The PDK used here is ASAP7 with modified .lib files: the timing, capacitance and power values were changed, while the .lef, .gds and wire RC files are unchanged. All results below are for the modified .lib, and differ from what the original PDK gives.

## config.mk

```make
export PLATFORM = asap7
export DESIGN_NAME = wb_client_arbiter
export DESIGN_NICKNAME = d
export VERILOG_FILES = /design/src/rtl/wb_arb_pkg.sv /design/src/rtl/arb_priority_pick.sv /design/src/rtl/wb_client_arbiter.sv
export SDC_FILE = /design/constraint.sdc
export NUM_CORES = 1
export LEC_CHECK = 0
export ABC_AREA = 1
export BUFFER_PORTS_ARGS = -buffer_cell BUFx2_ASAP7_75t_R
export CORE_ASPECT_RATIO = 1.2
export CORE_MARGIN = 1.2
export CORE_UTILIZATION = 53
export CORNER = TC
export DETAILED_ROUTE_END_ITERATION = 16
export PLACE_DENSITY = 0.81
export SYNTH_ARGS = -nofsm -noshare
export SYNTH_HDL_FRONTEND = slang
export SYNTH_SLANG_ARGS = --single-unit
export TC_NLDM_LIB_FILES = /design/modified/asap7sc7p5t_AO_RVT_TT_nldm_211120.lib /design/modified/asap7sc7p5t_INVBUF_RVT_TT_nldm_220122.lib /design/modified/asap7sc7p5t_OA_RVT_TT_nldm_211120.lib /design/modified/asap7sc7p5t_SIMPLE_RVT_TT_nldm_211120.lib /design/modified/asap7sc7p5t_SEQ_RVT_TT_nldm_220123.lib
```

## constraint.sdc

```tcl
# times in ps, capacitances in fF
create_clock -name clk -period 260 [get_ports clk]
set_input_delay 26 -clock clk [delete_from_list [all_inputs] [get_ports clk]]
set_output_delay 26 -clock clk [all_outputs]
set_load 1 [all_outputs]
```

## src/rtl/wb_arb_pkg.sv

```systemverilog
// Shared types for the Wishbone-style client arbiter: client ids, FSM states,
// VGA scan-state encodings and the latched transaction record.
package wb_arb_pkg;

    typedef enum logic [1:0] {
        CPU  = 2'd0,
        VGA  = 2'd1,
        UART = 2'd2,
        NONE = 2'd3
    } client_t;

    typedef enum logic [1:0] {
        IDLE  = 2'd0,
        ISSUE = 2'd1,
        WAIT  = 2'd2,
        DONE  = 2'd3
    } arb_state_t;

    // VGA scan states: 0 = inactive, 1 = about to be active, 2 = active.
    // Encoding 3 is unused and treated like inactive.
    localparam logic [1:0] VGA_INACTIVE   = 2'd0;
    localparam logic [1:0] VGA_PRE_ACTIVE = 2'd1;
    localparam logic [1:0] VGA_ACTIVE     = 2'd2;

    // True while the display needs the SRAM exclusively.
    function automatic logic vga_owns_bus(input logic [1:0] vga_state);
        return (vga_state == VGA_PRE_ACTIVE) || (vga_state == VGA_ACTIVE);
    endfunction

    // Everything captured at grant time and replayed onto the SRAM bus.
    typedef struct packed {
        client_t     client;
        logic        we;
        logic [31:0] addr;
        logic [31:0] wdata;
        logic [3:0]  sel;
    } txn_t;

endpackage

```

## src/rtl/arb_priority_pick.sv

```systemverilog
// Combinational winner selection: VGA owns the bus during its active window,
// otherwise CPU/UART share it round-robin and VGA takes leftover slots.
module arb_priority_pick
    import wb_arb_pkg::*;
(
    input  logic       cpu_req,
    input  logic       vga_req,
    input  logic       uart_req,
    input  logic [1:0] vga_state,
    input  client_t    rr_last,
    output client_t    winner
);

    // Pick at most one requesting client; NONE when nobody is eligible.
    always_comb begin
        winner = NONE;
        if (vga_owns_bus(vga_state)) begin
            if (vga_req) begin
                winner = VGA;
            end
        end else if (cpu_req && uart_req) begin
            winner = (rr_last == CPU) ? UART : CPU;
        end else if (cpu_req) begin
            winner = CPU;
        end else if (uart_req) begin
            winner = UART;
        end else if (vga_req) begin
            winner = VGA;
        end
    end

endmodule

```

## src/rtl/wb_client_arbiter.sv

```systemverilog
// Three-client SRAM arbiter (CPU, VGA, UART). One transaction at a time:
// IDLE -> ISSUE (1-cycle strobe) -> WAIT (until SRAM ready or timeout) -> DONE (ack).
// Bus outputs come from the latched transaction and the state register only,
// so no request input reaches the SRAM side combinationally.
module wb_client_arbiter
    import wb_arb_pkg::*;
#(
    parameter int TIMEOUT = 255
) (
    input  logic        clk,
    input  logic        nrst,

    input  logic        cpu_req,
    input  logic        cpu_we,
    input  logic [31:0] cpu_addr,
    input  logic [31:0] cpu_wdata,
    input  logic [3:0]  cpu_sel,
    output logic        cpu_ack,

    input  logic        vga_req,
    input  logic [31:0] vga_addr,
    input  logic [3:0]  vga_sel,
    input  logic [1:0]  vga_state,
    output logic        vga_ack,

    input  logic        uart_req,
    input  logic        uart_we,
    input  logic [31:0] uart_addr,
    input  logic [31:0] uart_wdata,
    input  logic [3:0]  uart_sel,
    output logic        uart_ack,

    input  logic        sram_busy,
    input  logic [31:0] sram_rdata,
    output logic        bus_read,
    output logic        bus_write,
    output logic [31:0] bus_addr,
    output logic [31:0] bus_wdata,
    output logic [3:0]  bus_sel,

    output logic [1:0]  current_client,
    output logic [31:0] rdata,
    output logic        bus_err
);

    // Counter value on the last busy WAIT cycle before giving up.
    localparam logic [7:0] TIMEOUT_LAST = 8'(TIMEOUT - 1);

    arb_state_t  state_reg;
    arb_state_t  state_next;
    client_t     rr_last_reg;
    client_t     winner;
    txn_t        txn_reg;
    txn_t        txn_pick;
    logic [7:0]  wait_cnt_reg;
    logic [31:0] rdata_reg;
    logic        bus_err_reg;
    logic        grant;
    logic        timeout_hit;

    arb_priority_pick u_pick (
        .cpu_req   (cpu_req),
        .vga_req   (vga_req),
        .uart_req  (uart_req),
        .vga_state (vga_state),
        .rr_last   (rr_last_reg),
        .winner    (winner)
    );

    // Start only when someone eligible asks and the SRAM is ready.
    assign grant       = (state_reg == IDLE) && (winner != NONE) && !sram_busy;
    assign timeout_hit = (state_reg == WAIT) && sram_busy && (wait_cnt_reg == TIMEOUT_LAST);

    // Route the winning client's request fields into a transaction record.
    always_comb begin
        txn_pick        = '0;
        txn_pick.client = winner;
        case (winner)
            CPU: begin
                txn_pick.we    = cpu_we;
                txn_pick.addr  = cpu_addr;
                txn_pick.wdata = cpu_wdata;
                txn_pick.sel   = cpu_sel;
            end
            VGA: begin
                txn_pick.we    = 1'b0;
                txn_pick.addr  = vga_addr;
                txn_pick.sel   = vga_sel;
            end
            UART: begin
                txn_pick.we    = uart_we;
                txn_pick.addr  = uart_addr;
                txn_pick.wdata = uart_wdata;
                txn_pick.sel   = uart_sel;
            end
            default: txn_pick.client = NONE;
        endcase
    end

    // State register.
    always_ff @(posedge clk or negedge nrst) begin
        if (!nrst) begin
            state_reg <= IDLE;
        end else begin
            state_reg <= state_next;
        end
    end

    // Next-state logic; a dropped request never aborts an accepted transaction.
    always_comb begin
        state_next = state_reg;
        case (state_reg)
            IDLE:    if (grant) state_next = ISSUE;
            ISSUE:   state_next = WAIT;
            WAIT: begin
                if (!sram_busy) begin
                    state_next = DONE;
                end else if (timeout_hit) begin
                    state_next = IDLE;
                end
            end
            DONE:    state_next = IDLE;
            default: state_next = IDLE;
        endcase
    end

    // Transaction latch, round-robin memory, wait counter, read data and error pulse.
    always_ff @(posedge clk or negedge nrst) begin
        if (!nrst) begin
            txn_reg      <= '0;
            rr_last_reg  <= UART;
            wait_cnt_reg <= 8'd0;
            rdata_reg    <= 32'd0;
            bus_err_reg  <= 1'b0;
        end else begin
            if (grant) begin
                txn_reg <= txn_pick;
                if (winner != VGA) begin
                    rr_last_reg <= winner;
                end
            end
            if (state_reg == ISSUE) begin
                wait_cnt_reg <= 8'd0;
            end else if ((state_reg == WAIT) && sram_busy) begin
                wait_cnt_reg <= wait_cnt_reg + 8'd1;
            end
            if ((state_reg == WAIT) && !sram_busy && !txn_reg.we) begin
                rdata_reg <= sram_rdata;
            end
            bus_err_reg <= timeout_hit;
        end
    end

    // Outputs decoded from the state register and latched transaction.
    always_comb begin
        bus_read       = (state_reg == ISSUE) && !txn_reg.we;
        bus_write      = (state_reg == ISSUE) &&  txn_reg.we;
        cpu_ack        = (state_reg == DONE)  && (txn_reg.client == CPU);
        vga_ack        = (state_reg == DONE)  && (txn_reg.client == VGA);
        uart_ack       = (state_reg == DONE)  && (txn_reg.client == UART);
        current_client = (state_reg == IDLE) ? NONE : txn_reg.client;
    end

    assign bus_addr  = txn_reg.addr;
    assign bus_wdata = txn_reg.wdata;
    assign bus_sel   = txn_reg.sel;
    assign rdata     = rdata_reg;
    assign bus_err   = bus_err_reg;

endmodule

```

## asap7_excerpts/config.mk

```make
# From asap7/config.mk (excerpt)
# A value set with ?= is a default, which the design's own settings replace.
export DONT_USE_CELLS          = *x1p*_ASAP7* *xp*_ASAP7*
export DONT_USE_CELLS          += SDF* ICG*
export IO_PLACER_H             ?= M4
export IO_PLACER_V             ?= M5
export PLACE_DENSITY ?= 0.60
export MIN_ROUTING_LAYER       ?= M2
export MIN_CLK_ROUTING_LAYER   ?= M4
export MAX_ROUTING_LAYER       ?= M7
```

## asap7_excerpts/tech.lef

```lef
# From asap7/lef/asap7_tech_1x_201209.lef (excerpt)
LAYER M1
  TYPE ROUTING ;
  DIRECTION VERTICAL ;
  PITCH 0.036 ;
  WIDTH 0.018 ;
END M1
LAYER M2
  TYPE ROUTING ;
  DIRECTION HORIZONTAL ;
  WIDTH 0.018 ;
  PITCH 0.045 0.036 ;
END M2
LAYER M3
  TYPE ROUTING ;
  DIRECTION VERTICAL ;
  PITCH 0.036 ;
  WIDTH 0.018 ;
END M3
LAYER M4
  TYPE ROUTING ;
  DIRECTION HORIZONTAL ;
  PITCH 0.048 ;
  WIDTH 0.024 ;
END M4
LAYER M5
  TYPE ROUTING ;
  DIRECTION VERTICAL ;
  PITCH 0.048 ;
  WIDTH 0.024 ;
END M5
LAYER M6
  TYPE ROUTING ;
  DIRECTION HORIZONTAL ;
  PITCH 0.064 ;
  WIDTH 0.032 ;
END M6
LAYER M7
  TYPE ROUTING ;
  DIRECTION VERTICAL ;
  PITCH 0.064 ;
  WIDTH 0.032 ;
  TYPE ROUTING ;
  DIRECTION VERTICAL ;
END M7
# From asap7/lef/asap7sc7p5t_28_R_1x_220121a.lef (excerpt)
SITE asap7sc7p5t
  CLASS CORE ;
  SIZE 0.054 BY 0.270 ;
END asap7sc7p5t
```

## asap7_excerpts/setRC.tcl

```tcl
# From asap7/setRC.tcl (excerpt)
# kohm/um and fF/um, for estimates until the routed wires are extracted.
set_layer_rc -layer M2 -resistance 4.62311E-02 -capacitance 1.84542E-01
set_layer_rc -layer M3 -resistance 3.63251E-02 -capacitance 1.53955E-01
set_layer_rc -layer M4 -resistance 2.03083E-02 -capacitance 1.89434E-01
set_layer_rc -layer M5 -resistance 1.93005E-02 -capacitance 1.71593E-01
set_layer_rc -layer M6 -resistance 1.18619E-02 -capacitance 1.76146E-01
set_layer_rc -layer M7 -resistance 1.25311E-02 -capacitance 1.47030E-01
set_wire_rc -signal -resistance 3.23151E-02 -capacitance 1.73323E-01
set_wire_rc -clock -resistance 5.13971E-02 -capacitance 1.44549E-01
```

## asap7_excerpts/modified/cells.lib

```liberty
/* Modified .lib (not the original ASAP7 values) */
/* An excerpt, not the whole library; the values are the modified ones that the flow read. Cells:
   for some kinds of gate, the type with the most instances after synthesis of run 1. Some cells of
   the worst setup path after layout of run 1 are included. Delay tables are given for some arcs of
   that path, cut to the rows and columns near its slews and loads. The other tables are samples,
   cut to their first index points. Units and nominal conditions, the same in each file, are given
   once. Other cells, attributes and tables are omitted. */
/* /design/modified/asap7sc7p5t_AO_RVT_TT_nldm_211120.lib (modified) */
library (asap7sc7p5t_AO_RVT_TT_nldm_211120) {
  delay_model : table_lookup;
  capacitive_load_unit (1,ff);
  leakage_power_unit : "1pW";
  time_unit : "1ps";
  voltage_unit : "1V";
  nom_voltage : 0.7;
  lu_table_template (delay_template_7x7_x1) {
    variable_1 : input_net_transition;
    variable_2 : total_output_net_capacitance;
  }
  cell (AO21x1_ASAP7_75t_R) {
    area : 0.08748;
    leakage_power () {
      value : 259.653;
    }
    pin (Y) {
      direction : output;
      function : "(A1 * A2) + (B)";
      timing () {
        related_pin : "A1";
        timing_sense : positive_unate;
        timing_type : combinational;
        cell_rise (delay_template_7x7_x1) {
          index_1 ("5, 10");
          index_2 ("0.72, 1.44");
          values ( \
            "14.9774, 17.917", \
            "15.9726, 18.9108" \
          );
        }
      }
    }
    pin (A1) {
      direction : input;
      capacitance : 0.550465;
      rise_capacitance : 0.550465;
      fall_capacitance : 0.542004;
    }
    pin (A2) {
      direction : input;
      capacitance : 0.56432;
      rise_capacitance : 0.56432;
      fall_capacitance : 0.563914;
    }
    pin (B) {
      direction : input;
      capacitance : 0.56503;
      rise_capacitance : 0.558865;
      fall_capacitance : 0.56503;
    }
  }
}
/* /design/modified/asap7sc7p5t_INVBUF_RVT_TT_nldm_220122.lib (modified) */
library (asap7sc7p5t_INVBUF_RVT_TT_nldm_211120) {
  lu_table_template (delay_template_7x7_x1) {
    variable_1 : input_net_transition;
    variable_2 : total_output_net_capacitance;
  }
  cell (BUFx2_ASAP7_75t_R) {
    area : 0.0729;
    leakage_power () {
      value : 178.718;
    }
    pin (Y) {
      direction : output;
      function : "A";
      timing () {
        related_pin : "A";
        timing_sense : positive_unate;
        timing_type : combinational;
        cell_rise (delay_template_7x7_x1) {
          index_1 ("10, 20, 40");
          index_2 ("1.44, 2.88");
          values ( \
            "17.4231, 20.4454", \
            "20.4311, 23.4738", \
            "25.4188, 28.5568" \
          );
        }
      }
    }
    pin (A) {
      direction : input;
      capacitance : 0.609078;
      rise_capacitance : 0.609078;
      fall_capacitance : 0.609022;
    }
  }
  cell (INVx1_ASAP7_75t_R) {
    area : 0.04374;
    leakage_power () {
      value : 99.7597;
    }
    pin (Y) {
      direction : output;
      function : "!A";
    }
    pin (A) {
      direction : input;
      capacitance : 0.502142;
      rise_capacitance : 0.502142;
      fall_capacitance : 0.501914;
    }
  }
  cell (INVx2_ASAP7_75t_R) {
    area : 0.05832;
    pin (Y) {
      direction : output;
      function : "!A";
      timing () {
        related_pin : "A";
        timing_sense : negative_unate;
        timing_type : combinational;
        cell_fall (delay_template_7x7_x1) {
          index_1 ("40, 80");
          index_2 ("2.88, 5.76, 11.52");
          values ( \
            "18.8294, 26.4123, 37.8918", \
            "24.9676, 35.5781, 50.9793" \
          );
        }
      }
    }
    pin (A) {
      direction : input;
      capacitance : 0.966176;
      rise_capacitance : 0.966176;
      fall_capacitance : 0.965204;
    }
  }
  cell (INVx8_ASAP7_75t_R) {
    area : 0.1458;
    pin (Y) {
      direction : output;
      function : "!A";
      timing () {
        related_pin : "A";
        timing_sense : negative_unate;
        timing_type : combinational;
        cell_fall (delay_template_7x7_x1) {
          index_1 ("20, 40");
          index_2 ("23.04, 46.08");
          values ( \
            "20.2223, 30.5912", \
            "26.9274, 38.4065" \
          );
        }
      }
    }
    pin (A) {
      direction : input;
      capacitance : 3.73456;
      rise_capacitance : 3.73456;
      fall_capacitance : 3.73237;
    }
  }
}
/* /design/modified/asap7sc7p5t_OA_RVT_TT_nldm_211120.lib (modified) */
library (asap7sc7p5t_OA_RVT_TT_nldm_211120) {
  lu_table_template (delay_template_7x7_x1) {
    variable_1 : input_net_transition;
    variable_2 : total_output_net_capacitance;
  }
  power_lut_template (power_template_7x7_x1) {
    variable_1 : input_transition_time;
    variable_2 : total_output_net_capacitance;
  }
  cell (OAI21x1_ASAP7_75t_R) {
    area : 0.11664;
    leakage_power () {
      value : 179.309;
    }
    pin (Y) {
      direction : output;
      function : "(!A1 * !A2) + (!B)";
      timing () {
        related_pin : "A1";
        timing_sense : negative_unate;
        timing_type : combinational;
        cell_rise (delay_template_7x7_x1) {
          index_1 ("20, 40, 80");
          index_2 ("0.72, 1.44");
          values ( \
            "13.9455, 16.7614", \
            "18.1286, 21.8452", \
            "23.8465, 28.733" \
          );
        }
      }
      internal_power () {
        related_pin : "B";
        when : "(!A1 * A2)";
        rise_power (power_template_7x7_x1) {
          index_1 ("5, 10");
          index_2 ("0.72, 1.44, 2.88");
          values ( \
            "0.312815, 0.316175, 0.321573", \
            "0.303703, 0.309788, 0.312" \
          );
        }
      }
    }
    pin (A1) {
      direction : input;
      capacitance : 0.912168;
      rise_capacitance : 0.912168;
      fall_capacitance : 0.899581;
    }
    pin (A2) {
      direction : input;
      capacitance : 0.781048;
      rise_capacitance : 0.781048;
      fall_capacitance : 0.780986;
    }
    pin (B) {
      direction : input;
      capacitance : 1.02557;
      rise_capacitance : 1.02381;
      fall_capacitance : 1.02557;
    }
  }
}
/* /design/modified/asap7sc7p5t_SIMPLE_RVT_TT_nldm_211120.lib (modified) */
library (asap7sc7p5t_SIMPLE_RVT_TT_nldm_211120) {
  lu_table_template (delay_template_7x7_x1) {
    variable_1 : input_net_transition;
    variable_2 : total_output_net_capacitance;
  }
  power_lut_template (power_template_7x7_x1) {
    variable_1 : input_transition_time;
    variable_2 : total_output_net_capacitance;
  }
  cell (AND2x2_ASAP7_75t_R) {
    area : 0.08748;
    leakage_power () {
      value : 203.709;
    }
    pin (Y) {
      direction : output;
      function : "(A * B)";
      timing () {
        related_pin : "A";
        timing_sense : positive_unate;
        timing_type : combinational;
        cell_rise (delay_template_7x7_x1) {
          index_1 ("5, 10, 20");
          index_2 ("1.44, 2.88, 5.76");
          values ( \
            "12.3616, 14.6411, 18.6014", \
            "13.1322, 15.4048, 19.3804", \
            "14.6008, 16.8694, 20.8349" \
          );
        }
      }
    }
    pin (A) {
      direction : input;
      capacitance : 0.386661;
      rise_capacitance : 0.386661;
      fall_capacitance : 0.376082;
    }
    pin (B) {
      direction : input;
      capacitance : 0.421058;
      rise_capacitance : 0.42082;
      fall_capacitance : 0.421058;
    }
  }
  cell (NAND2x1_ASAP7_75t_R) {
    area : 0.08748;
    leakage_power () {
      value : 142.327;
    }
    pin (Y) {
      direction : output;
      function : "(!A) + (!B)";
      timing () {
        related_pin : "A";
        timing_sense : negative_unate;
        timing_type : combinational;
        cell_rise (delay_template_7x7_x1) {
          index_1 ("5, 10, 20");
          index_2 ("0.72, 1.44");
          values ( \
            "10.2733, 13.2079", \
            "11.9716, 15.0025", \
            "15.5932, 18.567" \
          );
        }
      }
    }
    pin (A) {
      direction : input;
      capacitance : 0.910968;
      rise_capacitance : 0.910968;
      fall_capacitance : 0.877653;
    }
    pin (B) {
      direction : input;
      capacitance : 0.911105;
      rise_capacitance : 0.909736;
      fall_capacitance : 0.911105;
    }
  }
  cell (NOR2x2_ASAP7_75t_R) {
    area : 0.1458;
    pin (Y) {
      direction : output;
      function : "(!A * !B)";
      timing () {
        related_pin : "A";
        timing_sense : negative_unate;
        timing_type : combinational;
        cell_rise (delay_template_7x7_x1) {
          index_1 ("10, 20, 40");
          index_2 ("2.88, 5.76, 11.52, 23.04");
          values ( \
            "8.71996, 12.3207, 19.4298, 33.6036", \
            "10.432, 14.06, 21.197, 35.3857", \
            "12.8414, 17.1332, 24.5521, 38.7512" \
          );
        }
      }
    }
    pin (A) {
      direction : input;
      capacitance : 2.22041;
      rise_capacitance : 2.14204;
      fall_capacitance : 2.22041;
    }
    pin (B) {
      direction : input;
      capacitance : 2.35845;
      rise_capacitance : 2.35845;
      fall_capacitance : 2.35005;
    }
  }
  cell (NOR3x1_ASAP7_75t_R) {
    area : 0.16038;
    leakage_power () {
      value : 100.244;
    }
    pin (Y) {
      direction : output;
      function : "(!A * !B * !C)";
      internal_power () {
        related_pin : "C";
        rise_power (power_template_7x7_x1) {
          index_1 ("5, 10, 20");
          index_2 ("0.72, 1.44");
          values ( \
            "0.542381, 0.543158", \
            "0.539639, 0.541521", \
            "0.536419, 0.53801" \
          );
        }
      }
    }
    pin (A) {
      direction : input;
      capacitance : 1.51322;
      rise_capacitance : 1.51322;
      fall_capacitance : 1.50967;
    }
    pin (B) {
      direction : input;
      capacitance : 1.46994;
      rise_capacitance : 1.41102;
      fall_capacitance : 1.46994;
    }
    pin (C) {
      direction : input;
      capacitance : 1.42048;
      rise_capacitance : 1.35533;
      fall_capacitance : 1.42048;
    }
  }
  cell (OR2x2_ASAP7_75t_R) {
    area : 0.08748;
    leakage_power () {
      value : 309.383;
    }
    pin (Y) {
      direction : output;
      function : "(A) + (B)";
    }
    pin (A) {
      direction : input;
      capacitance : 0.471247;
      rise_capacitance : 0.460776;
      fall_capacitance : 0.471247;
    }
    pin (B) {
      direction : input;
      capacitance : 0.484311;
      rise_capacitance : 0.484311;
      fall_capacitance : 0.48319;
    }
  }
  cell (OR3x1_ASAP7_75t_R) {
    area : 0.08748;
    pin (Y) {
      direction : output;
      function : "(A) + (B) + (C)";
      timing () {
        related_pin : "A";
        timing_sense : positive_unate;
        timing_type : combinational;
        cell_fall (delay_template_7x7_x1) {
          index_1 ("10, 20, 40, 80");
          index_2 ("2.88, 5.76, 11.52");
          values ( \
            "30.1309, 38.6813, 54.5465", \
            "32.5001, 41.0566, 56.9496", \
            "37.1623, 45.6958, 61.6153", \
            "44.1546, 53.007, 69.0567" \
          );
        }
      }
    }
    pin (A) {
      direction : input;
      capacitance : 0.550103;
      rise_capacitance : 0.550103;
      fall_capacitance : 0.548153;
    }
    pin (B) {
      direction : input;
      capacitance : 0.514348;
      rise_capacitance : 0.503821;
      fall_capacitance : 0.514348;
    }
    pin (C) {
      direction : input;
      capacitance : 0.514614;
      rise_capacitance : 0.503105;
      fall_capacitance : 0.514614;
    }
  }
  cell (TIEHIx1_ASAP7_75t_R) {
    area : 0.04374;
    leakage_power () {
      value : 1.30648;
    }
    pin (H) {
      direction : output;
      function : "1";
    }
  }
}
/* /design/modified/asap7sc7p5t_SEQ_RVT_TT_nldm_220123.lib (modified) */
library (asap7sc7p5t_SEQ_RVT_TT_nldm_220123) {
  lu_table_template (delay_template_7x7) {
    variable_1 : input_net_transition;
    variable_2 : total_output_net_capacitance;
  }
  power_lut_template (passive_power_template_7x1) {
    variable_1 : input_transition_time;
  }
  cell (DFFASRHQNx1_ASAP7_75t_R) {
    area : 0.37908;
    leakage_power () {
      value : 435.718;
    }
    pin (QN) {
      direction : output;
      function : "IQN";
      timing () {
        related_pin : "CLK";
        timing_sense : non_unate;
        timing_type : rising_edge;
        cell_rise (delay_template_7x7) {
          index_1 ("10, 20");
          index_2 ("2.88, 5.76, 11.52");
          values ( \
            "44.0421, 53.3533, 69.3772", \
            "46.262, 55.57, 71.6074" \
          );
        }
      }
    }
    pin (CLK) {
      direction : input;
      capacitance : 0.36569;
      rise_capacitance : 0.36569;
      fall_capacitance : 0.364266;
      internal_power () {
        when : "(!D * !RESETN * !SETN * !QN)";
        rise_power (passive_power_template_7x1) {
          index_1 ("5, 10, 20");
          values ( \
            "0.315077, 0.311647, 0.305889" \
          );
        }
      }
    }
    pin (D) {
      direction : input;
      capacitance : 0.443726;
      rise_capacitance : 0.443726;
      fall_capacitance : 0.441416;
    }
    pin (RESETN) {
      direction : input;
      capacitance : 0.584434;
      rise_capacitance : 0.584434;
      fall_capacitance : 0.582486;
    }
    pin (SETN) {
      direction : input;
      capacitance : 0.852766;
      rise_capacitance : 0.85102;
      fall_capacitance : 0.852766;
    }
    ff (IQN,IQNN) {
      clear : "!SETN";
      clocked_on : "CLK";
      next_state : "!D";
      preset : "!RESETN";
    }
  }
}
```

# results with the modified .lib
=== Use of the excerpt's cells after synthesis of run 1 ===
{| class="wikitable"
|+ Cells by type
! library cell !! number !! total area (µm²)
|-
| INVx1 || 226 || 9.885
|-
| NOR3x1 || 146 || 23.415
|-
| OAI21x1 || 141 || 16.446
|-
| DFFASRHQNx1 || 116 || 43.973
|-
| BUFx2 || 100 || 7.290
|-
| AND2x2 || 72 || 6.299
|-
| AO21x1 || 39 || 3.412
|-
| NAND2x1 || 6 || 0.525
|-
| NOR2x2 || 4 || 0.583
|-
| INVx2 || 2 || 0.117
|-
| INVx8 || 1 || 0.146
|-
| OR2x2 || 1 || 0.087
|-
| OR3x1 || 1 || 0.087
|-
| TIEHIx1 || 1 || 0.044
|-
| types not in the excerpt (12) || 140 || 14.070
|-
| total || 996 || 126.379
|}

=== Worst setup path after layout of run 1, arc by arc ===
Loads are pin plus wire capacitance. Wire resistance can move a delay away from a plain table lookup.

* Kind: reg-to-reg
* Clock arrival at the launching flip-flop: 78.8 ps

{| class="wikitable"
|+ Arcs
! library cell !! timing arc !! transitions !! input wire delay (ps) !! input transition (ps) !! output load (fF) !! arc delay (ps)
|-
| DFFASRHQNx1 || CLK->QN || rise->rise || 0.0 || 12.0 || 5.46 || 52.5
|-
| INVx2 || A->Y || rise->fall || 0.6 || 41.5 || 3.21 || 19.8
|-
| OR3x1 || A->Y || fall->fall || 0.2 || 22.7 || 5.22 || 39.5
|-
| NOR2x2 || A->Y || fall->rise || 0.9 || 36.6 || 8.30 || 19.6
|-
| INVx8 || A->Y || rise->fall || 0.6 || 28.0 || 36.02 || 21.7
|-
| BUFx6f || A->Y || fall->fall || 5.3 || 49.1 || 16.65 || 33.7
|-
| OAI21x1 || A1->Y || fall->rise || 4.8 || 28.6 || 0.97 || 16.8
|-
| BUFx2 || A->Y || rise->rise || 0.1 || 19.1 || 0.61 || 18.4
|}

* Data arrival time: 313.4 ps
* Required time: 326.4 ps
* Path slack: 13.0 ps

# results with the modified .lib
==> results of run 1 <==
worst max-delay path by stage:
| stage | start | to | slack (ps) | cells past startpoint |
|---|---|---|---|---|
| 3_5_place_dp | state_reg[1]$_DFFE_PN0P_ | bus_sel[3]$_DFFE_PN0P_ | 35 | 6 |
| 4_1_cts | state_reg[1]$_DFFE_PN0P_ | bus_wdata[26]$_DFFE_PN0P_ | 18 | 7 |
| 5_1_grt | state_reg[1]$_DFFE_PN0P_ | bus_addr[24]$_DFFE_PN0P_ | 0.6 | 7 |
| 3_3_place_gp | state_reg[1]$_DFFE_PN0P_ | bus_addr[30]$_DFFE_PN0P_ | 40 | 6 |
| 2_1_floorplan | state_reg[1]$_DFFE_PN0P_ | bus_wdata[10]$_DFFE_PN0P_ | 66 | 7 |
| 6_report | state_reg[1]$_DFFE_PN0P_ | bus_addr[24]$_DFFE_PN0P_ | 13 | 7 |
power by group through the flow:
stage               clock network, mW  logic [mW]  registers, mW
floorplan                           0        1.16           1.05
global placement                    0        1.41           1.06
detailed placement                  0        1.42           1.06
CTS                             0.708        1.78           1.05
global route                    0.727        1.98           1.07
finish                          0.707        1.90           1.06
layout make-up:
cell class	count	area, sq um
Multi-Input combinational cell	523	61.1
Timing Repair Buffer	707	53.0
Clock inverter	8	0.685
Tap cell	124	3.62
Clock buffer	23	4.27
Tie cell	116	5.07
Fill cell	893	53.1
Sequential cell	116	44.0
Inverter	230	10.2
synth_stat cells (2+ instances only):
| cell | instances | area, sq um |
|---|---|---|
| AND2x2 | 72 | 6.30 |
| AND3x1 | 13 | 1.14 |
| AO21x1 | 39 | 3.41 |
| AOI21x1 | 5 | 0.583 |
| BUFx12f | 7 | 1.84 |
| BUFx2 | 100 | 7.29 |
| BUFx3 | 12 | 1.05 |
| BUFx4f | 5 | 0.583 |
| BUFx6f | 2 | 0.292 |
| DFFASRHQNx1 | 116 | 44.0 |
| INVx1 | 226 | 9.89 |
| INVx2 | 2 | 0.117 |
| NAND2x1 | 6 | 0.525 |
| NOR2x1 | 90 | 7.87 |
| NOR2x2 | 4 | 0.583 |
| NOR3x1 | 146 | 23.4 |
| OA21x2 | 2 | 0.204 |
| OAI21x1 | 141 | 16.4 |
metrics by stage:
step,util (%),instance area (sq um),instances
after floorplan,-,131,1111
after global placement,63.8,150,1446
after detailed placement,63.8,150,1446
after CTS,75.1,176,1773
after global routing,77.4,182,1847
final,77.4,182,1847
cells by family after synthesis:
logic type | synth area share (%)
other cells | 0.0346
buf+inv | 16.8
compound gates | 16.6
flops | 34.8
simple gates | 31.7
routing by layer:
metal | up-vias | share of wire, %
M5 | 0 | 4.5
M3 | 887 | 53
M6 | 0 | 0
M7 | - | 0
M2 | 5947 | 28
M1 | 4309 | -
M4 | 177 | 15
critical path: cells and delay by family, from the launching register on:
| family | cells | cell delay, ps |
|---|---|---|
| buffers and inverters | 4 | 94 |
| and+or+nand+nor | 2 | 59 |
| DFF | 1 | 53 |
| AOI/OAI and AO/OA | 1 | 17 |
what timing repair did:
action	CTS	global route
hold buffers	296	74
hold endpoints to repair	157	22
setup buffers	0	0
==> qor.csv, run 1 <==
metric,value,unit
final wirelength,3570,um
Mean Syn Cell Area,0.127,sq um
RSZ-0062 raised after global routing,no,
Worst Hold End,rr_last_reg[0]$_DFFE_PN0P_,
Comb power frac,51.8,%
die area,319,sq um
Peak VDD IR,8.10,mV
Max Cap Violations,0,
post-synthesis sequential area ratio,34.8,%
DRT iter0 DRCs,116,
Die X-Extent,16.5,um
Hold WS,2.64,ps
CP arrival,313,ps
actual slew at the worst max-slew pin,159,ps
Clk pwr share,19.3,%
starting density of the core,53.8,%
Yosys reg bits,116,
relative slew slack,50.4,%
Vias/cell,6.13,
root buf cell,BUFx4,
CTS max path bufs,2,
Setup Crit Path Kind,register to register,
Reg2Reg Capture Point,bus_addr[24]$_DFFE_PN0P_,
gp weighted congestion,0.542,
status,completed,
grt M2 use,24.9,%
H-tree levels,4,
count of final max-slew check failures,0,
GRT busiest layer,M3,
post_cts resized,0,
Internal,2.44,mW
antenna cells,0,
clk slew on worst S/H paths,12,ps
yosys warns,1,
core area,235,sq um
Register-to-Register Path Depth,7,
Setup-failing EPs final,0,
ys async rst share,100,%
worst reg2reg path startpoint,state_reg[1]$_DFFE_PN0P_,
crit-path max FO,31,
M2 wire length,989,um
R2R Setup Slk,13,ps
leakage power,185,nW
M4 WL,545,um
crit start category,register,
Setup crit end kind,register,
WL/cell,1.93,um
All-Layer GR Usage,12.9,%
total number of vias,11300,
Final Hold Viols,0,
Nets,1925,
Tot Pwr,3.66,mW
std cell rows,62,
"critical path, cell by cell","INVx2, OR3x1, NOR2x2, INVx8, BUFx6f, OAI21x1, BUFx2",
largest net degree at the start of global routing,72,
"most common cell after layout, fill and taps aside",BUFx2,
M3 usage,28.4,%
"antenna viol nets, final",0,
Sw Share,33.2,%
first-pass GRT wire length,5290,um
worst hold path depth,5,
# DRC,0,
Die Ht,19.3,um
HPWL Detailed,2180,um
slowest CP cell,DFFASRHQNx1,
TritonCTS buffer count,17,
setup TNS,0,ps
vias in the first global route,10800,
Reg power frac,28.8,%
routed length on M3,1880,um
Tmin final,247,ps
PortBufs,321,
fin crit share,95.0,%
top-level I/O count,322,
Post-Syn Instances,996,
Layout area overhead,43.9,%
most frequent cells in the layout,"BUFx2, INVx1, NOR3x1, OAI21x1",
clock sinks,116,
M4 usage,6.02,%
share of post-route cells with drive strength above 1,47.6,%
PwrDens,20100,nW/um^2
switching power,1.22,mW
Tightest Hold Check Type,input port to register,
mapped cell area,126,sq um
TritonCTS clock tree,done,
pre-CTS setup slack,35.1,ps
grt ovf,0,
Final WS setup,13.0,ps
First-pass DRT Iterations,4,
"Req. time, crit path",326,ps
slowest cell delay on critical path,53,ps
worst skew pair latency,80,ps
Hold Path Origin,uart_req,
Max Fclk,4.05,GHz
Netlist cell types,26,
Main synth FF type,DFFASRHQNx1,
Setup Skew,5.09,ps
No activity file was read; power rests on OpenSTA's default activity.
==> inputs of run 2 (changes only) <==
- ABC_AREA: 1 -> unset
- CORE_UTILIZATION: 53 -> 51
# results with the modified .lib
==> run 2 against run 1 <==
The run now ends with negative setup slack unresolved. Register-to-register slack got worse by 39 ps. Power rose by 2.5%. Final cell count fell by 11%. Synthesized cell count fell by 24%. Die area fell by 14%. Clock skew rose by 0.12 ps. Worst setup slack got worse by 39 ps. Synthesized area fell by 19%. Global-route usage fell by 0.10 points. Critical path type unchanged. Largest cell class is now non-clock buffers.
==> qor.csv, run 2 <==
metric,value,unit,change
starting density of the core,52.7,%,-1.0 points
H-tree levels,4,,unchanged
"most common cell after layout, fill and taps aside",BUFx2,,
Final WS setup,-25.7,ps,-38.7 ps
Yosys reg bits,116,,unchanged
die area,275,sq um,-14%
PwrDens,23200,nW/um^2,+15%
clock sinks,116,,unchanged
top post-synthesis cells by count,"INVx1, DFFASRHQNx1, AOI22x1",,
most frequent cells in the layout,"BUFx2, INVx1, DFFASRHQNx1, TIEHIx1, AOI22x1",,
"Req. time, crit path",332,ps,+5 ps
count of final max-slew check failures,0,,unchanged
share of post-route cells with drive strength above 1,59.2,%,+12 points
worst reg2reg path startpoint,rr_last_reg[1]$_DFFE_PN1P_,,
Yosys top cell area share,42.9,%,+8.1 points
TritonCTS clock tree,done,,
Tot Pwr,3.75,mW,+2.5%
R2R Setup Slk,-26,ps,-39 ps
HPWL Detailed,1930,um,-11%
Tightest Hold Check Type,input port to register,,
Nets,1741,,-9.6%
Setup Crit Path Kind,register to register,,
yosys warns,1,,unchanged
final wirelength,3460,um,-3.1%
placed cell area,126,sq um,-16%
mapped cell area,102,sq um,-19%
Setup crit end kind,register,,
fin crit share,110,%,+15 points
grt ovf,0,,unchanged
worst hold path depth,5,,unchanged
Post-Syn Instances,759,,-24%
first-pass GRT wire length,4520,um,-15%
failing checks,negative setup slack,,
Tmin final,286,ps,+38.7 ps
clk slew on worst S/H paths,14,ps,+2 ps
Hold Path Origin,cpu_sel[1],,
# DRC,0,,unchanged
Max Cap Violations,0,,unchanged
Die X-Extent,15.3,um,-7.0%
placed cell count,1203,,-17%
root buf cell,BUFx4,,
Peak VDD IR,7.29,mV,-10%
actual slew at the worst max-slew pin,206,ps,+46.9 ps
"antenna viol nets, final",0,,unchanged
Final Hold Viols,0,,unchanged
final instance area,161,sq um,-11%
PortBufs,321,,unchanged
post-layout util,83.1,%,+5.7 points
Register-to-Register Path Depth,7,,unchanged
DRT iter0 DRCs,207,,+78%
largest net degree at the start of global routing,65,,-9.7%
Setup Skew,5.20,ps,+0.115 ps
crit-path max FO,58,,+87%
std cell rows,56,,-9.7%
CP arrival,357,ps,+44 ps
relative slew slack,35.7,%,-15 points
worst skew pair latency,79,ps,about the same
Layout area overhead,57.6,%,
TritonCTS buffer count,17,,unchanged
"area leader, netlist",DFFASRHQNx1,,
Main synth FF type,DFFASRHQNx1,,
Hold WS,1.65,ps,-0.986 ps
Vias/cell,6.32,,+3.1%
gp weighted congestion,0.544,,+0.44%
Reg2Reg Capture Point,txn_reg[68]$_DFFE_PN0P_,,
top-level I/O count,322,,unchanged
total number of vias,10400,,-7.8%
Setup-failing EPs final,27,,+27
ys async rst share,100,%,unchanged
WL/cell,2.10,um,+8.4%
most common cell in the synthesized netlist,INVx1,,
CTS max path bufs,2,,unchanged
Mean Syn Cell Area,0.135,sq um,+6.4%
Non-Filler Instances,1652,,-11%
antenna cells,0,,unchanged
First-pass DRT Iterations,4,,unchanged
status,"finished, violations left",,
crit start category,register,,
core area,194,sq um,-17%
leakage power,184,nW,-0.38%
"top cells by area, synth","DFFASRHQNx1, AOI22x1, OA21x2",,
Die Ht,17.9,um,-7.2%
post-synthesis sequential area ratio,42.9,%,+8.1 points
Max Fclk,3.50,GHz,-14%
Filler Cells Inserted,708,,-21%
vias in the first global route,8952,,-17%
Netlist cell types,30,,+15%
All-Layer GR Usage,12.8,%,-0.10 points
Worst Hold End,bus_sel[1]$_DFFE_PN0P_,,
-- run 2: cell types whose count changed in the layout (fill, tap and decap cells not counted), moves of 5 or more --
cell     delta
OR2x2       +5
AOI22x1   +105
OAI21x1   -139
BUFx3       +9
AOI21x1    +30
BUFx6f      -5
NOR2x1     -50
BUFx2      +44
OA211x2     +5
OA21x2     +67
AND2x2     -31
NOR3x1    -146
INVx1      -76
-- run 2: cells by family (layout without fill, tap and decap cells) --
logic type	after synthesis	after routing	share of synthesized area [%]
buffers and inverters	271	937	16.7
AO/OA/AOI/OAI	259	259	30.4
AND/OR/NAND/NOR	110	110	9.59
flip-flops	116	116	42.9
XOR/XNOR	2	2	0.327
other	1	116	0.0427
-- run 2: through the flow --
stage / setup WS, ps / setup TNS [ps]
final: -25.7 / -395
after global routing: -11.1 / -101
after detailed placement: 17.2 / 0
after CTS: 5.94 / 0
after global placement: 19.5 / 0
after floorplan: 56.4 / 0
-- run 2: worst max path at each step --
stage                                     endpoint  cells after the start  slack [ps]                  startpoint
after global placement     txn_reg[70]$_DFFE_PN0P_                      5          19    state_reg[0]$_DFFE_PN0P_
after CTS                                bus_write                      4           6    state_reg[0]$_DFFE_PN0P_
after global routing      bus_wdata[5]$_DFFE_PN0P_                      7         -11  rr_last_reg[1]$_DFFE_PN1P_
after detailed placement   txn_reg[70]$_DFFE_PN0P_                      5          17    state_reg[0]$_DFFE_PN0P_
final                      txn_reg[68]$_DFFE_PN0P_                      7         -26  rr_last_reg[1]$_DFFE_PN1P_
after floorplan           bus_addr[10]$_DFFE_PN0P_                      7          56    state_reg[0]$_DFFE_PN0P_
-- run 2: what timing repair did --
action	4_1_cts	5_1_grt
hold endpoints to repair	152	108
hold buffers	249	165
setup endpoints to repair	0	17
setup buffers	0	3
gates resized for setup	0	3
-- run 2: report_power, final --
| part | total, mW | switching (mW) | internal, mW |
|---|---|---|---|
| Sequential | 1.24 | 0.184 | 1.05 |
| Clock | 0.665 | 0.226 | 0.439 |
| Combinational | 1.85 | 0.733 | 1.12 |
-- run 2: area by class of cell --
cell class | count | area [sq um] | share of cell area [%]
clock inverter | 13 | 1.60 | 0.993
sequential | 116 | 44.0 | 27.2
inverter | 151 | 6.62 | 4.10
tie | 116 | 5.07 | 3.14
timing repair buffer | 754 | 55.9 | 34.6
clock buffer | 19 | 3.60 | 2.23
tap | 112 | 3.27 | 2.02
multi-input combinational | 371 | 41.4 | 25.6
-- run 2: layer usage --
metal | track usage, % | vias to the layer above | wire length (um)
M7 | 0 | - | 0
M6 | 0 | 0 | 0
M5 | 4.64 | 0 | 177
M4 | 7.06 | 196 | 563
M3 | 26.0 | 1013 | 1780
M2 | 25.5 | 5402 | 942
M1 | - | 3831 | -
-- run 2: worst max-delay path, stage by stage, from the launching register on --
cell	delay (ps)
DFFASRHQNx1	45
AND2x2	17
OA211x2	34
BUFx16f	27
AOI22x1	39
BUFx2	26
AOI21x1	8
BUFx2	19
==> inputs of run 3 (changes only) <==
- CORE_UTILIZATION: 51 -> 55
- PLACE_DENSITY: 0.81 -> unset
- PLACE_DENSITY_LB_ADDON: unset -> 0.25
- clock period: 260 -> 340 ps (I/O delays scaled with it)
# results with the modified .lib
==> run 3 against run 2 <==
The run now ends clean. Clock skew fell by 0.49 ps. Clock power shrank 16%. Final area fell by 3.6%. Sequential power down 23%. Via count is 2.8% lower. Core utilization grew 3.2 points. Sequential share of layout area increased by 1.0 points. Routed wire length is 3.7% lower. Register-to-register slack improved by 79 ps. Combinational power fell by 30%. First-iteration DRC count rose by 40%. Final cell count is 4.7% lower.
==> qor.csv, run 3 (synthesis results as in run 2) <==
metric,value,unit,change
Sw Share,29.9,%,-0.60 points
core area,180,sq um,-7.2%
CTS max path bufs,2,,unchanged
Top Family by Delay on Critical Path,buffers and inverters,,
leakage power,177,nW,-4.0%
"Req. time, crit path",406,ps,+74 ps
Layout area overhead,51.9,%,
switching power,0.838,mW,-27%
root buf cell,BUFx4,,
M2 wire length,927,um,-1.6%
CP bufs+invs,3,,unchanged
vias in the first global route,9103,,+1.7%
DRT iter0 DRCs,289,,+40%
count of final max-slew check failures,0,,unchanged
H-tree levels,4,,unchanged
worst skew pair latency,79,ps,about the same
pre-CTS setup slack,84.1,ps,+66.9 ps
starting density of the core,56.8,%,+4.1 points
Setup-failing EPs final,0,,-100%
"antenna viol nets, final",0,,unchanged
grt ovf,0,,unchanged
CP arrival,352,ps,-5 ps
Peak VDD IR,6.03,mV,-17%
Setup Crit Path Kind,register to register,,
HPWL Detailed,1900,um,-1.6%
# DRC,0,,unchanged
Max Fclk,3.49,GHz,-0.33%
actual slew at the worst max-slew pin,208,ps,+2.03 ps
Die X-Extent,14.9,um,-3.1%
std cell rows,54,,-3.6%
CP most frequent cell,BUFx3,,
crit-path max FO,34,,-41%
Die Ht,17.4,um,-3.2%
Nets,1669,,-4.1%
"most common cell after layout, fill and taps aside",BUFx2,,
TritonCTS clock tree,done,,
multi-input logic area,41.3,sq um,-0.14%
First-pass DRT Iterations,4,,unchanged
most frequent cells in the layout,"BUFx2, INVx1, DFFASRHQNx1, TIEHIx1, AOI22x1",,
Final WS setup,53.3,ps,+79.0 ps
Setup Skew,4.72,ps,-0.485 ps
M4 WL,535,um,-5.0%
Reg power frac,34.1,%,+1.1 points
Tightest Hold Check Type,input port to register,,
slowest cell delay on critical path,64,ps,+19 ps
All-Layer GR Usage,13.7,%,+0.81 points
Clk pwr share,19.9,%,+2.2 points
Max Cap Violations,0,,unchanged
total number of vias,10200,,-2.8%
antenna cells,0,,unchanged
Final Hold Viols,0,,unchanged
Tmin final,287,ps,+0.958 ps
routed length on M3,1710,um,-4.0%
final wirelength,3340,um,-3.7%
PortBufs,321,,unchanged
Setup crit end kind,register,,
clk slew on worst S/H paths,13,ps,about the same
area taken by flip-flops and latches,44.0,sq um,unchanged
relative slew slack,35.1,%,-0.63 points
first-pass GRT wire length,4570,um,+1.2%
Internal,1.97,mW,-25%
RSZ-0062 raised after global routing,no,,
setup TNS,0,ps,+395 ps
share of post-route cells with drive strength above 1,57.0,%,-2.2 points
Post-CTS Setup Inserts,0,,unchanged
PwrDens,18000,nW/um^2,-22%
top-level I/O count,322,,unchanged
Vias/cell,6.45,,+2.0%
CTS Hold Buffers Added,248,,-0.40%
gp weighted congestion,0.577,,+6.1%
Comb power frac,46.0,%,-3.3 points
status,completed,,
clock sinks,116,,unchanged
Filler Cells Inserted,616,,-13%
fin crit share,84.3,%,-26 points
"critical path, cell by cell","NAND2x2, OR2x2, BUFx3, NOR2x1, BUFx3, AOI21x1, BUFx2",,
die area,258,sq um,-6.2%
slowest CP cell,DFFASRHQNx1,,
post_cts resized,0,,unchanged
TritonCTS buffer count,17,,unchanged
WL/cell,2.12,um,+1.0%
largest net degree at the start of global routing,63,,-3.1%
crit start category,register,,
## run 3: cell types whose count changed in the layout (fill, tap and decap cells not counted), sizes merged
| cell | previous run | this run |
|---|---|---|
| INV | 162 | 159 |
| CKINVDC | 2 | 0 |
| BUF | 773 | 705 |
## run 3: stage by stage
stage | util [%] | area (sq um) | power, mW | hold WS [ps] | instances
floorplan | - | 107 | 1.71 | 16.4 | 874
global placement | 69.5 | 125 | 1.90 | 37.9 | 1198
detailed placement | 69.5 | 125 | 1.92 | 38.1 | 1198
CTS | 82.4 | 148 | 2.66 | -22.3 | 1477
global route | 86.3 | 156 | 2.88 | 4.59 | 1575
finish | 86.3 | 156 | 2.81 | 7.49 | 1575
## run 3: layer usage
layer  track usage (%)  share of wire, %  vias up
M1                   -                 -     3686
M2                27.2                28     5199
M3                27.7                51     1068
M4                7.59                16      201
M5                4.72               4.9        0
M6                   0                 0        0
M7                   0                 0        -
## run 3: worst register-to-register path, stage by stage, from the launching register on
cell and delay, ps:
DFFASRHQNx1 64, NAND2x2 32, OR2x2 23, BUFx3 36
NOR2x1 30, BUFx3 44, AOI21x1 26, BUFx2 20
## run 3: power groups by stage
| stage | Sequential [mW] | Clock [mW] | Combinational [mW] |
|---|---|---|---|
| floorplan | 0.928 | 0 | 0.782 |
| global placement | 0.948 | 0 | 0.956 |
| detailed placement | 0.951 | 0 | 0.965 |
| CTS | 0.943 | 0.557 | 1.16 |
| global route | 0.966 | 0.572 | 1.34 |
| finish | 0.956 | 0.559 | 1.29 |
## run 3: final timing paths
check,start,to,slack (ps),depth (start not counted)
min reg2reg,rr_last_reg[0]$_DFFE_PN0P_,rr_last_reg[0]$_DFFE_PN0P_,41,1
min in group asynchronous,nrst,bus_sel[0]$_DFFE_PN0P_,10,3
min,cpu_wdata[12],bus_wdata[12]$_DFFE_PN0P_,7,5
max reg2reg,state_reg[1]$_DFFE_PN0P_,bus_wdata[11]$_DFFE_PN0P_,53,7
max in group asynchronous,nrst,rdata[17]$_DFFE_PN0P_,231,4
max,state_reg[1]$_DFFE_PN0P_,bus_wdata[11]$_DFFE_PN0P_,53,7
## run 3: final cells by class
class | instances | share of cell area, %
inverters | 151 | 4.25
multi-input cells | 371 | 26.6
repair buffers | 682 | 32.4
well taps | 108 | 2.02
clock inverters | 8 | 0.403
tie cells | 116 | 3.26
flip-flops and latches | 116 | 28.3
clock buffers | 23 | 2.88
